--- config.mk ---
export PLATFORM = asap7
export DESIGN_NAME = ipb_master_arbiter
export DESIGN_NICKNAME = d
export VERILOG_FILES = /design/src/rtl/ipb_master_arbiter.sv
export SDC_FILE = /design/constraint.sdc
export NUM_CORES = 1
export LEC_CHECK = 0
export ABC_AREA = 1
export ABC_CLOCK_PERIOD_IN_PS = 1091
export BUFFER_PORTS_ARGS = -buffer_cell BUFx2_ASAP7_75t_R
export CORE_ASPECT_RATIO = 1.1
export CORE_MARGIN = 2.5
export CORE_UTILIZATION = 56
export CORNER = TC
export DETAILED_ROUTE_END_ITERATION = 7
export GPL_TIMING_DRIVEN = 1
export PLACE_DENSITY = 0.95
export SYNTH_ARGS = -nofsm -noshare
export SYNTH_HDL_FRONTEND = slang
export SYNTH_SLANG_ARGS = --single-unit
--- constraint.sdc ---
# times in ps, capacitances in fF
create_clock -name ipb_clk -period 1091 [get_ports ipb_clk]
set_clock_uncertainty 10 [all_clocks]
set_input_delay 218.2 -clock ipb_clk [delete_from_list [all_inputs] [get_ports ipb_clk]]
set_output_delay 218.2 -clock ipb_clk [all_outputs]
set_load 2 [all_outputs]
--- src/rtl/ipb_master_arbiter.sv ---
// Round-robin arbiter sharing one IPbus slave port between N_REQ single-word masters.
// Registered bus outputs, one-cycle ack/err routing to the winner, and a hung-access timeout.
module ipb_master_arbiter #(
  parameter int N_REQ   = 4,
  parameter int ADDR_W  = 32,
  parameter int DATA_W  = 32,
  parameter int TIMEOUT = 255
) (
  input  logic                     ipb_clk,
  input  logic                     ipb_rst_n,
  input  logic [N_REQ-1:0]         req_strobe,
  input  logic [N_REQ-1:0]         req_write,
  input  logic [N_REQ*ADDR_W-1:0]  req_addr,
  input  logic [N_REQ*DATA_W-1:0]  req_wdata,
  output logic [N_REQ-1:0]         req_ack,
  output logic [N_REQ-1:0]         req_err,
  output logic [DATA_W-1:0]        req_rdata,
  output logic [ADDR_W-1:0]        ipb_addr,
  output logic [DATA_W-1:0]        ipb_wdata,
  output logic                     ipb_strobe,
  output logic                     ipb_write,
  input  logic [DATA_W-1:0]        ipb_rdata,
  input  logic                     ipb_ack,
  input  logic                     ipb_err,
  output logic [N_REQ-1:0]         grant,
  output logic                     timeout
);

  localparam int PTR_W = (N_REQ > 1) ? $clog2(N_REQ) : 1;
  localparam int CNT_W = $clog2(TIMEOUT + 1);
  localparam logic [CNT_W-1:0] CNT_LAST = CNT_W'(TIMEOUT - 1);

  typedef enum logic [1:0] {IDLE, ACCESS, DONE} state_t;

  state_t             state;
  logic [PTR_W-1:0]   rr_ptr;
  logic [PTR_W-1:0]   owner;
  logic [CNT_W-1:0]   cnt;
  logic [PTR_W-1:0]   win_idx;
  logic               win_found;
  logic [PTR_W-1:0]   next_ptr;
  logic [N_REQ-1:0]   win_mask;
  logic [N_REQ-1:0]   owner_mask;
  logic               finish;

  // First requesting index at or above rr_ptr, wrapping around.
  always_comb begin
    win_found = 1'b0;
    win_idx   = '0;
    for (int i = 0; i < N_REQ; i++) begin
      if (!win_found && req_strobe[(int'(rr_ptr) + i) % N_REQ]) begin
        win_found = 1'b1;
        win_idx   = PTR_W'((int'(rr_ptr) + i) % N_REQ);
      end
    end
  end

  assign next_ptr   = (win_idx == PTR_W'(N_REQ - 1)) ? '0 : win_idx + 1'b1;
  assign win_mask   = N_REQ'(1) << win_idx;
  assign owner_mask = N_REQ'(1) << owner;
  // The final ACCESS cycle ends on a slave response or after TIMEOUT strobe cycles.
  assign finish     = ipb_err | ipb_ack | (cnt == CNT_LAST);

  always_ff @(posedge ipb_clk or negedge ipb_rst_n) begin
    if (!ipb_rst_n) begin
      state      <= IDLE;
      rr_ptr     <= '0;
      owner      <= '0;
      cnt        <= '0;
      ipb_strobe <= 1'b0;
      ipb_write  <= 1'b0;
      ipb_addr   <= '0;
      ipb_wdata  <= '0;
      req_ack    <= '0;
      req_err    <= '0;
      req_rdata  <= '0;
      grant      <= '0;
      timeout    <= 1'b0;
    end else begin
      req_ack <= '0;
      req_err <= '0;
      timeout <= 1'b0;
      case (state)
        IDLE: begin
          if (win_found) begin
            state      <= ACCESS;
            owner      <= win_idx;
            rr_ptr     <= next_ptr;
            cnt        <= '0;
            grant      <= win_mask;
            ipb_strobe <= 1'b1;
            ipb_write  <= req_write[win_idx];
            ipb_addr   <= req_addr[int'(win_idx)*ADDR_W +: ADDR_W];
            ipb_wdata  <= req_wdata[int'(win_idx)*DATA_W +: DATA_W];
          end
        end
        ACCESS: begin
          cnt <= cnt + 1'b1;
          if (finish) begin
            state      <= DONE;
            ipb_strobe <= 1'b0;
            grant      <= '0;
            // Error beats ack when both arrive together; timeout only without a response.
            if (ipb_err) begin
              req_err <= owner_mask;
            end else if (ipb_ack) begin
              req_ack   <= owner_mask;
              req_rdata <= ipb_rdata;
            end else begin
              req_err <= owner_mask;
              timeout <= 1'b1;
            end
          end
        end
        DONE: begin
          state <= IDLE;
        end
        default: begin
          state <= IDLE;
        end
      endcase
    end
  end

endmodule

--- asap7_excerpts/config.mk ---
# Excerpt of asap7/config.mk
# The design's config.mk overrides what is set with ?=.
export DONT_USE_CELLS          = *x1p*_ASAP7* *xp*_ASAP7*
export DONT_USE_CELLS          += SDF* ICG*
export MIN_ROUTING_LAYER       ?= M2
export MIN_CLK_ROUTING_LAYER   ?= M4
export MAX_ROUTING_LAYER       ?= M7
--- asap7_excerpts/tech.lef ---
# Excerpt of asap7/lef/asap7_tech_1x_201209.lef
LAYER M1
  TYPE ROUTING ;
  DIRECTION VERTICAL ;
  PITCH 0.036 ;
  WIDTH 0.018 ;
END M1
LAYER M2
  TYPE ROUTING ;
  DIRECTION HORIZONTAL ;
  WIDTH 0.018 ;
  PITCH 0.045 0.036 ;
END M2
LAYER M3
  TYPE ROUTING ;
  DIRECTION VERTICAL ;
  PITCH 0.036 ;
  WIDTH 0.018 ;
END M3
LAYER M4
  TYPE ROUTING ;
  DIRECTION HORIZONTAL ;
  PITCH 0.048 ;
  WIDTH 0.024 ;
END M4
LAYER M5
  TYPE ROUTING ;
  DIRECTION VERTICAL ;
  PITCH 0.048 ;
  WIDTH 0.024 ;
END M5
LAYER M6
  TYPE ROUTING ;
  DIRECTION HORIZONTAL ;
  PITCH 0.064 ;
  WIDTH 0.032 ;
END M6
LAYER M7
  TYPE ROUTING ;
  DIRECTION VERTICAL ;
  PITCH 0.064 ;
  WIDTH 0.032 ;
  TYPE ROUTING ;
  DIRECTION VERTICAL ;
END M7
# Excerpt of asap7/lef/asap7sc7p5t_28_R_1x_220121a.lef
SITE asap7sc7p5t
  CLASS CORE ;
  SIZE 0.054 BY 0.270 ;
END asap7sc7p5t
--- asap7_excerpts/setRC.tcl ---
# Excerpt of asap7/setRC.tcl
# kohm/um and fF/um, for estimates until the routed wires are extracted.
set_layer_rc -layer M2 -resistance 4.62311E-02 -capacitance 1.84542E-01
set_layer_rc -layer M3 -resistance 3.63251E-02 -capacitance 1.53955E-01
set_layer_rc -layer M4 -resistance 2.03083E-02 -capacitance 1.89434E-01
set_layer_rc -layer M5 -resistance 1.93005E-02 -capacitance 1.71593E-01
set_layer_rc -layer M6 -resistance 1.18619E-02 -capacitance 1.76146E-01
set_layer_rc -layer M7 -resistance 1.25311E-02 -capacitance 1.47030E-01
set_wire_rc -signal -resistance 3.23151E-02 -capacitance 1.73323E-01
set_wire_rc -clock -resistance 5.13971E-02 -capacitance 1.44549E-01
--- asap7_excerpts/cells.lib ---
/* Parts of the Liberty data used for synthesis and timing (excerpt, values as in the source). It
   holds, for a selection of cell families, the type with the most instances after synthesis of the
   first run. Some cells of the worst setup path after layout of the first run are included. Delay
   tables are given for some arcs of that path, cut to the rows and columns near its slews and
   loads. Units and nominal conditions, the same in each file, are given once. Other cells,
   attributes and tables are omitted. */
/* asap7/lib/NLDM/asap7sc7p5t_AO_RVT_TT_nldm_211120.lib.gz */
library (asap7sc7p5t_AO_RVT_TT_nldm_211120) {
  delay_model : table_lookup;
  capacitive_load_unit (1,ff);
  leakage_power_unit : "1pW";
  time_unit : "1ps";
  voltage_unit : "1V";
  input_threshold_pct_fall : 50;
  input_threshold_pct_rise : 50;
  nom_temperature : 25;
  nom_voltage : 0.7;
  output_threshold_pct_fall : 50;
  output_threshold_pct_rise : 50;
  slew_lower_threshold_pct_fall : 10;
  slew_lower_threshold_pct_rise : 10;
  slew_upper_threshold_pct_fall : 90;
  slew_upper_threshold_pct_rise : 90;
  operating_conditions (PVT_0P7V_25C) {
    process : 1;
    temperature : 25;
    voltage : 0.7;
  }
  lu_table_template (delay_template_7x7_x1) {
    variable_1 : input_net_transition;
    variable_2 : total_output_net_capacitance;
  }
  cell (AOI21x1_ASAP7_75t_R) {
    area : 0.11664;
    leakage_power () {
      value : 126.959;
    }
    pin (Y) {
      direction : output;
      function : "(!A1 * !B) + (!A2 * !B)";
      max_capacitance : 23.04;
      timing () {
        related_pin : "A2";
        timing_sense : negative_unate;
        timing_type : combinational;
        cell_fall (delay_template_7x7_x1) {
          index_1 ("20, 40");
          index_2 ("0.72, 1.44");
          values ( \
            "10.9649, 13.3614", \
            "13.8808, 16.7794" \
          );
        }
      }
    }
    pin (A1) {
      direction : input;
      capacitance : 1.11252;
    }
    pin (A2) {
      direction : input;
      capacitance : 0.963289;
    }
    pin (B) {
      direction : input;
      capacitance : 1.13437;
    }
  }
}
/* asap7/lib/NLDM/asap7sc7p5t_INVBUF_RVT_TT_nldm_220122.lib.gz */
library (asap7sc7p5t_INVBUF_RVT_TT_nldm_211120) {
  lu_table_template (delay_template_7x7_x1) {
    variable_1 : input_net_transition;
    variable_2 : total_output_net_capacitance;
  }
  cell (INVx1_ASAP7_75t_R) {
    area : 0.04374;
    leakage_power () {
      value : 51.1588;
    }
    pin (Y) {
      direction : output;
      function : "!A";
      max_capacitance : 46.08;
    }
    pin (A) {
      direction : input;
      capacitance : 0.619928;
    }
  }
  cell (INVx2_ASAP7_75t_R) {
    area : 0.05832;
    pin (Y) {
      direction : output;
      function : "!A";
      max_capacitance : 92.16;
      timing () {
        related_pin : "A";
        timing_sense : negative_unate;
        timing_type : combinational;
        cell_fall (delay_template_7x7_x1) {
          index_1 ("40, 80, 160");
          index_2 ("2.88, 5.76");
          values ( \
            "17.2747, 24.2315", \
            "22.9061, 32.6405", \
            "30.1373, 43.4081" \
          );
        }
      }
    }
    pin (A) {
      direction : input;
      capacitance : 1.19281;
    }
  }
}
/* asap7/lib/NLDM/asap7sc7p5t_OA_RVT_TT_nldm_211120.lib.gz */
library (asap7sc7p5t_OA_RVT_TT_nldm_211120) {
  lu_table_template (delay_template_7x7_x1) {
    variable_1 : input_net_transition;
    variable_2 : total_output_net_capacitance;
  }
  cell (OAI21x1_ASAP7_75t_R) {
    area : 0.11664;
    pin (Y) {
      direction : output;
      function : "(!A1 * !A2) + (!B)";
      max_capacitance : 46.08;
      timing () {
        related_pin : "A2";
        timing_sense : negative_unate;
        timing_type : combinational;
        cell_rise (delay_template_7x7_x1) {
          index_1 ("10, 20, 40, 80");
          index_2 ("1.44, 2.88, 5.76");
          values ( \
            "14.5349, 20.1832, 31.3675", \
            "17.2087, 22.8561, 34.0502", \
            "21.4119, 27.9083, 39.3948", \
            "27.3503, 35.5232, 49.1045" \
          );
        }
      }
    }
    pin (A1) {
      direction : input;
      capacitance : 1.1124;
    }
    pin (A2) {
      direction : input;
      capacitance : 0.952497;
    }
    pin (B) {
      direction : input;
      capacitance : 1.25069;
    }
  }
}
/* asap7/lib/NLDM/asap7sc7p5t_SEQ_RVT_TT_nldm_220123.lib */
library (asap7sc7p5t_SEQ_RVT_TT_nldm_220123) {
  lu_table_template (delay_template_7x7) {
    variable_1 : input_net_transition;
    variable_2 : total_output_net_capacitance;
  }
  cell (DFFASRHQNx1_ASAP7_75t_R) {
    area : 0.37908;
    leakage_power () {
      value : 288.555;
    }
    pin (QN) {
      direction : output;
      function : "IQN";
      max_capacitance : 46.08;
      timing () {
        related_pin : "CLK";
        timing_sense : non_unate;
        timing_type : rising_edge;
        cell_fall (delay_template_7x7) {
          index_1 ("5, 10, 20");
          index_2 ("11.52, 23.04");
          values ( \
            "102.26, 141.037", \
            "103.994, 142.767", \
            "107.359, 146.133" \
          );
        }
      }
    }
    pin (CLK) {
      direction : input;
      capacitance : 0.462899;
    }
    pin (D) {
      direction : input;
      capacitance : 0.561679;
    }
    pin (RESETN) {
      direction : input;
      capacitance : 0.73979;
    }
    pin (SETN) {
      direction : input;
      capacitance : 1.07945;
    }
    ff (IQN,IQNN) {
      clear : "!SETN";
      clocked_on : "CLK";
      next_state : "!D";
      preset : "!RESETN";
    }
  }
}
/* asap7/lib/NLDM/asap7sc7p5t_SIMPLE_RVT_TT_nldm_211120.lib.gz */
library (asap7sc7p5t_SIMPLE_RVT_TT_nldm_211120) {
  lu_table_template (delay_template_7x7_x1) {
    variable_1 : input_net_transition;
    variable_2 : total_output_net_capacitance;
  }
  cell (NAND2x1_ASAP7_75t_R) {
    area : 0.08748;
    leakage_power () {
      value : 91.2355;
    }
    pin (Y) {
      direction : output;
      function : "(!A) + (!B)";
      max_capacitance : 46.08;
    }
    pin (A) {
      direction : input;
      capacitance : 0.990183;
    }
    pin (B) {
      direction : input;
      capacitance : 0.990331;
    }
  }
  cell (NAND2x2_ASAP7_75t_R) {
    area : 0.1458;
    pin (Y) {
      direction : output;
      function : "(!A) + (!B)";
      max_capacitance : 92.16;
      timing () {
        related_pin : "A";
        timing_sense : negative_unate;
        timing_type : combinational;
        cell_rise (delay_template_7x7_x1) {
          index_1 ("10, 20, 40, 80, 160");
          index_2 ("2.88, 5.76, 11.52, 23.04, 46.08");
          values ( \
            "14.9962, 20.89, 32.3737, 55.2773, 100.898", \
            "18.69, 24.5359, 36.0475, 58.9927, 104.532", \
            "25.2834, 32.0861, 43.7188, 66.3631, 112.205", \
            "34.6813, 43.8463, 58.3173, 81.7271, 126.992", \
            "47.9293, 60.3941, 80.5302, 110.895, 157.637" \
          );
        }
      }
    }
    pin (A) {
      direction : input;
      capacitance : 1.92205;
    }
    pin (B) {
      direction : input;
      capacitance : 2.03952;
    }
  }
  cell (NOR2x1_ASAP7_75t_R) {
    area : 0.08748;
    leakage_power () {
      value : 82.0628;
    }
    pin (Y) {
      direction : output;
      function : "(!A * !B)";
      max_capacitance : 46.08;
      timing () {
        related_pin : "A";
        timing_sense : negative_unate;
        timing_type : combinational;
        cell_rise (delay_template_7x7_x1) {
          index_1 ("20, 40, 80");
          index_2 ("0.72, 1.44, 2.88");
          values ( \
            "13.4771, 16.6966, 22.4117", \
            "16.7342, 20.6124, 27.3509", \
            "20.8504, 25.9927, 34.468" \
          );
        }
      }
    }
    pin (A) {
      direction : input;
      capacitance : 1.00136;
    }
    pin (B) {
      direction : input;
      capacitance : 1.01718;
    }
  }
}
== Cells and area after synthesis of the first run, for the excerpt's cell types ==
{| class="wikitable"
|+ Instances and area
! cell !! number !! area of all instances (sq um)
|-
| NOR2x1 || 212 || 18.546
|-
| AOI21x1 || 199 || 23.211
|-
| INVx1 || 163 || 7.130
|-
| DFFASRHQNx1 || 125 || 47.385
|-
| NAND2x1 || 124 || 10.848
|-
| OAI21x1 || 115 || 13.414
|-
| NAND2x2 || 5 || 0.729
|-
| INVx2 || 3 || 0.175
|-
| types not in the excerpt (20) || 158 || 15.192
|-
| all cells || 1104 || 136.629
|}

== Slew, load and delay along the final worst setup path of the first run ==
Loads are pin plus wire capacitance. Wire resistance can move a delay away from a plain table lookup.

* Path type: register to register
* Clock arrival at the launching flip-flop: 82.6 ps

{| class="wikitable"
|+ Arc by arc
! cell !! timing arc !! edges !! input wire delay (ps) !! input transition (ps) !! load (fF) !! cell delay (ps)
|-
| DFFASRHQNx1 || CLK to QN || rise to fall || 0.0 || 15.1 || 19.25 || 128.5
|-
| INVx2 || A to Y || fall to rise || 5.2 || 154.6 || 4.77 || 45.9
|-
| NOR2x1 || B to Y || rise to fall || 0.5 || 58.5 || 3.27 || 31.8
|-
| OAI21x1 || A2 to Y || fall to rise || 0.3 || 35.9 || 3.28 || 28.4
|-
| NAND2x1 || A to Y || rise to fall || 0.2 || 47.7 || 3.26 || 23.8
|-
| NAND2x2 || A to Y || fall to rise || 0.2 || 29.4 || 3.78 || 23.6
|-
| INVx1 || A to Y || rise to fall || 0.1 || 27.0 || 1.16 || 13.4
|-
| OAI21x1 || A1 to Y || fall to rise || 0.1 || 14.5 || 14.18 || 64.2
|-
| BUFx10 || A to Y || rise to rise || 0.4 || 134.5 || 112.21 || 63.6
|-
| INVx2 || A to Y || rise to fall || 31.2 || 158.1 || 3.91 || 34.6
|-
| NAND2x2 || A to Y || fall to rise || 0.1 || 44.1 || 27.18 || 70.7
|-
| NOR2x1 || B to Y || rise to fall || 14.7 || 165.2 || 1.04 || 30.8
|-
| NOR2x1 || A to Y || fall to rise || 0.1 || 34.9 || 1.21 || 18.4
|-
| AOI21x1 || A2 to Y || rise to fall || 0.1 || 22.6 || 1.14 || 12.8
|}

* Arrival: 726.4 ps
* Data required time: 1156.9 ps
* Slack: 430.6 ps

==> results.cfg, run 1 <==
[worst_setup_path]
crit_family = simple AND/OR/NAND/NOR gates
end_kind = flop
timing_worst_setup_path_type = reg -> reg
crit_cells = 13
ff2ff_setup_slack_ps = 431
cp_cell_sequence = INVx2 > NOR2x1 > OAI21x1 > NAND2x1 > NAND2x2 > INVx1 > OAI21x1 > BUFx10 > INVx2 > NAND2x2 > NOR2x1 > NOR2x1 > AOI21x1
rr_worst_depth = 13
cp.arrival_ps = 726
r2r-end = ipb_wdata[6]
crit_path_end = ipb_wdata[6]
cp-startpoint = rr_ptr[0]
crit_fanout = 97
critical_path.max_stage_delay_ps = 128
r2r_start = rr_ptr[0]
critical_path.most_common_cell = NOR2x1
worstSetupStartpointType = flop
required_ps = 1157
cpMaxStageDelayCell = DFFASRHQNx1
path_buf_inv = 4

[synth]
netlist_instances = 1104
synth-adder-area-share_pct = 0
netlist_area_um2 = 137
syn_avg_cell_area_um2 = 0.124
synth_area_leaders = DFFASRHQNx1, AOI21x1, NOR2x1
ys_ff_latch = 125
synth.top_cell.area_share_pct = 34.7
synth.distinct_cells = 28
synthSimpleGateAreaFrac_pct = 24.1
synth_compound_area_share_pct = 30.6
ys_warn_count = 1
synthXorXnorAreaFrac_pct = 0.117
ys_seq_area_share_pct = 34.7
synth_area_leader_cell = DFFASRHQNx1
synth_comb_area_leader = compound AO/OA/AOI/OAI gates

[timing]
relSlewSlack_pct = 22.1
worst_slew_pin_slew_ps = 249
fmax_mhz = 1510
slew_violations = 0
min_period_over_period_pct = 60.5
hold_violations = 0
fin_setup_tns_ps = 0
finalSetupViolations = 0
fin_crit_ps = 660
grt_setup_unrepaired = false

[detailed_routing]
wirelength_um = 4330
drc = 0
ant_nets = 0
vias = 11574
drt_iter0_drc = 337
post_drt_wl_per_cell_um = 2.51
via_per_inst = 6.71
wl_m2_um = 1220
m3_length_um = 1720
drtPass1Iterations = 4
wl_m4_um = 1010

[layout]
drive_gt1_share_pct = 29.9
final_net_count = 1894
final_core_util_pct = 74.2
n_antenna_cell = 0
layout_commonest_cell = BUFx2
area_growth_pct = 28.4
final_cell_mix = BUFx2, NOR2x1, AOI21x1

[min_path]
hp-class = reg -> reg

[die]
fp.dieW_um = 19.9
coreArea_um2 = 237
ioPinCount = 411
start_util_pct = 57.8
dieArea_um2 = 425
die_height_um = 21.4
row_count = 59

[job]
max-cap-violations = 0

[placement]
dp_hpwl_um = 3540
io_buffers = 410
place.gp.congestion = 0.595

[cts]
clock-sinks = 125
cts-resized-gates = 0
numCtsBuffers = 17
insertion_delay_ps = 86
cts_tree = built
cts_setup_buffers = 0
cts_root_buffer = BUFx4
cts_hold_buf = 0
cts_max_path_buffers = 2
cts_max_level = 4
path_clk_slew_ps = 16

[global_routing]
busiest_layer = M2
first_global_vias = 10704
grt_pass1_wl_um = 6230
gr-usage-m3_pct = 19.9
grt_use_total_pct = 11.9
grt_use_m4_pct = 10.8
overflow = 0
grt_max_degree = 98
grt_use_m2_pct = 22.7

[status]
status = complete, no violations
==> cell usage after synthesis (all sizes together) <==
| cell type | count |
|---|---|
| AND3 | 8 |
| INV | 166 |
| BUF | 74 |
| AOI21 | 199 |
| NOR2 | 215 |
| XOR2 | 1 |
| AO21 | 41 |
| NAND3 | 2 |
| AO22 | 2 |
| NAND2 | 129 |
| OAI21 | 115 |
| OA211 | 1 |
| OR4 | 2 |
| OA21 | 2 |
| AND4 | 1 |
| TIEHI | 1 |
| AND2 | 12 |
| OAI22 | 3 |
| DFFASRHQN | 125 |
| AO32 | 5 |
==> per-stage QoR <==
stage | hold WS (ps) | area, um^2 | instances | setup slack (ps)
after floorplan | 44.1 | 142 | 1228 | 603
after global placement | 47.5 | 170 | 1693 | 396
after detailed placement | 48.1 | 170 | 1693 | 387
after CTS | 47.7 | 175 | 1725 | 449
after global routing | 49.4 | 175 | 1725 | 419
final | 48.1 | 175 | 1725 | 431
==> area by class of cell <==
class / instances / area, um^2
Tap cell: 118 / 3.44
Fill cell: 1121 / 61.1
Clock buffer: 20 / 3.85
Clock inverter: 12 / 2.07
Tie cell: 125 / 5.47
Multi-Input combinational cell: 738 / 74.9
Timing Repair Buffer: 421 / 31.0
Sequential cell: 125 / 47.4
Inverter: 166 / 7.32
==> per-layer routing <==
layer | up-vias | part of all wire, %
M5 | 6 | 8.5
M7 | - | 0
M3 | 1097 | 40
M2 | 5910 | 28
M1 | 4337 | -
M4 | 224 | 23
M6 | 0 | 0.069
==> flip-flops by register name, indices dropped and copies added, names as in the netlist <==
| signal | flops |
|---|---|
| ipb_strobe | 1 |
| req_err | 4 |
| req_ack | 4 |
| state | 2 |
| ipb_write | 1 |
| rr_ptr | 2 |
| grant | 4 |
| ipb_addr | 32 |
| owner | 2 |
| req_rdata | 32 |
| ipb_wdata | 32 |
| timeout | 1 |
| cnt | 8 |
==> worst min path at each step <==
stage,start,end,slack (ps),depth (start not counted)
floorplan,grant[1],grant[1],44,1
global placement,grant[1],grant[1],47,1
detailed placement,grant[1],grant[1],48,1
CTS,grant[1],grant[1],48,1
global route,grant[1],grant[1],49,1
finish,grant[1],grant[1],48,1
==> worst reg2reg max path, delay by kind of cell (launching register included) <==
family | cells | stage delay, ps
AOI/OAI and AO/OA | 3 | 106
DFF | 1 | 128
and+or+nand+nor | 6 | 215
buffers and inverters | 4 | 194
==> logic make-up after synthesis <==
| kind of cell | Yosys count |
|---|---|
| buffers and inverters | 240 |
| flip-flops | 125 |
| XOR/XNOR | 1 |
| AND/OR/NAND/NOR | 369 |
| other | 1 |
| AO/OA/AOI/OAI | 368 |
Power of run 1 is left out: the tool's default activity adds up to more than one toggle a clock period on the data nets, which glitch-free logic cannot reach.
==> run 2, diff against run 1 <==
Settings changed: ABC_CLOCK_PERIOD_IN_PS 1091 to 614, CORE_UTILIZATION 56 to 52, PLACE_DENSITY 0.95 to 0.91.
Clock period 1091 ps to 614 ps, I/O delays scaled along.
==> results.cfg, run 2 (synthesis results as in run 1) <==
[global_routing]
grt_use_total_pct = 11.2
first_global_vias = 10782
overflow = 0
grt_max_degree = 75
grt_pass1_wl_um = 6240

[timing]
fin_setup_tns_ps = 0
finalSetupViolations = 0
setup_ws_ps = 87.3
fmax_mhz = 1900
whs_ps = 36.9
fin_crit_ps = 527
worst_slew_pin_slew_ps = 289
grt_setup_unrepaired = false
min_period_over_period_pct = 85.8
relSlewSlack_pct = 9.81
slew_violations = 0
hold_violations = 0

[cts]
cts_setup_buffers = 0
cts_root_buffer = BUFx4
cts_max_level = 4
cts_tree = built
cts-resized-gates = 0
path_clk_slew_ps = 15
insertion_delay_ps = 84
cts_hold_buf = 0
numCtsBuffers = 17
cts_max_path_buffers = 2
clock-sinks = 125

[worst_setup_path]
timing_worst_setup_path_type = reg -> reg
end_kind = flop
cp.arrival_ps = 580
worstSetupStartpointType = flop
crit_fanout = 21
required_ps = 667

[layout]
n_antenna_cell = 0
area_growth_pct = 28.9
final_cell_mix = BUFx2, NOR2x1, AOI21x1
layout_commonest_cell = BUFx2
final_net_count = 1902
drive_gt1_share_pct = 30.3
filler_cell_count = 1196
largestRegisters = ipb_addr x32, ipb_wdata x32, req_rdata x32
final_core_util_pct = 68.4

[die]
dieArea_um2 = 450
start_util_pct = 53.0
fp.dieW_um = 20.5
coreArea_um2 = 258
row_count = 62
die_height_um = 22.0
ioPinCount = 411

[placement]
dp_hpwl_um = 3520
io_buffers = 410
dp_slack_ps = 78.3
place.gp.congestion = 0.603

[job]
max-cap-violations = 0

[detailed_routing]
wirelength_um = 4260
drc = 0
via_per_inst = 6.60
drtPass1Iterations = 4
drt_iter0_drc = 332
vias = 11476
ant_nets = 0
post_drt_wl_per_cell_um = 2.45

[status]
status = complete, no violations

[min_path]
hp-class = in -> async
-- run 2: layout make-up --
type	count	area, um^2	share of cell area (%)
tap	124	3.62	2.05
clock inverter	10	1.15	0.654
sequential	125	47.4	26.9
multi-input combinational	738	74.9	42.5
timing repair buffer	429	32.0	18.2
clock buffer	22	4.27	2.43
inverter	166	7.32	4.16
tie	125	5.47	3.10
-- run 2: worst max-delay path, cell delays in order (launching register included) --
cell and delay [ps]:
DFFASRHQNx1 108, INVx2 34, NOR2x1 31, NOR2x1 24, NOR2x2 25, NOR2x1 16, NAND2x1 23, OAI21x1 20
NOR2x2 60, NAND2x2 74, NOR2x1 28, NOR2x1 19, AOI21x1 13
-- run 2: metrics by stage --
stage	instances	cell area (um^2)
finish	1739	176
CTS	1739	176
floorplan	1228	142
detailed placement	1707	171
global placement	1707	171
global route	1739	176
-- run 2: worst paths after layout --
path / from / to / slack (ps) / cells after the start
min: ipb_rst_n / req_rdata[16] / 37 / 1
min in group ipb_clk: grant[2] / grant[2] / 48 / 1
max reg2reg: rr_ptr[0] / ipb_addr[30] / 87 / 12
min reg2reg: grant[2] / grant[2] / 48 / 1
max: rr_ptr[0] / ipb_addr[30] / 87 / 12
max in group asynchronous: ipb_rst_n / ipb_wdata[4] / 415 / 2
-- run 2: routing by layer --
metal	GRT usage, %	wire length (um)	up-vias
M1	-	-	4353
M4	10.5	993	206
M2	20.9	1200	5892
M6	0	0	0
M3	18.9	1700	1025
M5	6.00	365	0
M7	0	0	-
Power of run 2 is left out for the same reason.
==> run 3, diff against run 2 <==
Settings changed: CELL_PAD_IN_SITES_DETAIL_PLACEMENT from default to 1, CELL_PAD_IN_SITES_GLOBAL_PLACEMENT from default to 1, CORE_UTILIZATION 52 to 39, TNS_END_PERCENT from default to 100.
==> results.cfg, run 3 (synthesis results as in run 1) <==
[detailed_routing]
wirelength_um = 4810
ant_nets = 0
drt_iter0_drc = 260
post_drt_wl_per_cell_um = 2.74
via_per_inst = 6.65
drc = 0
drtPass1Iterations = 4
vias = 11673

[timing]
finalSetupViolations = 0
fmax_mhz = 1880
relSlewSlack_pct = 27.0
grt_setup_unrepaired = false
fin_crit_ps = 532
min_period_over_period_pct = 86.6
slew_violations = 0
hold_violations = 0
worst_slew_pin_slew_ps = 234
fin_setup_tns_ps = 0

[layout]
layout_commonest_cell = BUFx2
filler_cell_count = 2572
final_net_count = 1902
area_growth_pct = 29.1
n_antenna_cell = 0
final_cell_mix = BUFx2, NOR2x1, AOI21x1
largestRegisters = ipb_addr x32, ipb_wdata x32, req_rdata x32
drive_gt1_share_pct = 30.2

[global_routing]
grt_pass1_wl_um = 7000
first_global_vias = 11395
grt_max_degree = 69
overflow = 0
grt_use_total_pct = 10.1

[die]
coreArea_um2 = 341
start_util_pct = 40.1
ioPinCount = 411
dieArea_um2 = 563
fp.dieW_um = 22.8
row_count = 71
die_height_um = 24.6

[cts]
cts_setup_buffers = 0
cts_max_level = 4
numCtsBuffers = 17
cts-resized-gates = 0
cts_max_path_buffers = 2
insertion_delay_ps = 83
cts_tree = built
cts_hold_buf = 0
path_clk_slew_ps = 15
cts_root_buffer = BUFx4
clock-sinks = 125

[worst_setup_path]
cp_cell_sequence = INVx2 > NOR2x1 > NOR2x1 > NOR2x2 > NOR2x1 > NAND2x1 > NAND3x1 > BUFx10 > NAND2x2 > NOR2x1 > NOR2x1 > AOI21x1
end_kind = flop
cp.arrival_ps = 597
timing_worst_setup_path_type = reg -> reg
required_ps = 679
critical_path.most_common_cell = NOR2x1
worstSetupStartpointType = flop
crit_fanout = 48
cpMaxStageDelayCell = DFFASRHQNx1
critical_path.max_stage_delay_ps = 115

[placement]
io_buffers = 410
dp_hpwl_um = 3910
place.gp.congestion = 0.570

[status]
status = complete, no violations

[job]
max-cap-violations = 0

[min_path]
hp-class = reg -> reg
-- run 3: cell count changes in the layout (fill, tap and decap cells not counted), sizes merged --
cell and change:
INV -2, BUF +2, CKINVDC -1
-- run 3: layer usage --
metal / wire [um] / up-vias / track usage, %
M1: - / 4352 / -
M2: 1600 / 6248 / 19.8
M3: 1910 / 896 / 16.9
M4: 916 / 173 / 8.78
M5: 373 / 2 / 5.07
M6: 0 / 2 / 0
M7: 0 / - / 0
-- run 3: metrics by stage --
step	instances	worst slack, ps	hold WS, ps	utilization [%]	area (um^2)
after global placement	1725	125	46.1	50.3	171
after detailed placement	1725	115	47.4	50.3	171
final	1756	82.0	46.0	51.8	176
after global routing	1756	75.0	42.4	51.8	176
after floorplan	1228	221	44.1	-	142
after CTS	1756	116	45.4	51.8	176
-- run 3: path summary, 6_finish.rpt --
kind                           start      endpoint  slack (ps)  cells after the start
max                        rr_ptr[0]  ipb_wdata[7]          82                     12
min                         grant[1]      grant[1]          46                      1
max reg2reg                rr_ptr[0]  ipb_wdata[7]          82                     12
min reg2reg                 grant[1]      grant[1]          46                      1
max in group asynchronous  ipb_rst_n        cnt[4]         395                      2
min in group asynchronous  ipb_rst_n   ipb_addr[6]          57                      1
-- run 3: critical path, delay by kind of cell, from the launching register on --
kind                   cells  cell delay, ps
AND/OR/NAND/NOR            9             254
AO/OA/AOI/OAI              1              11
flip-flops                 1             115
buffers and inverters      2              74
-- run 3: final cells by class --
class	count	area, um^2	area share (%)
multi-input cells	738	74.9	42.5
clock buffers	24	4.37	2.48
flip-flops and latches	125	47.4	26.9
tie cells	125	5.47	3.10
well taps	142	4.14	2.35
inverters	166	7.32	4.15
clock inverters	7	0.642	0.364
repair buffers	429	32.2	18.3
Power of run 3 is left out for the same reason.
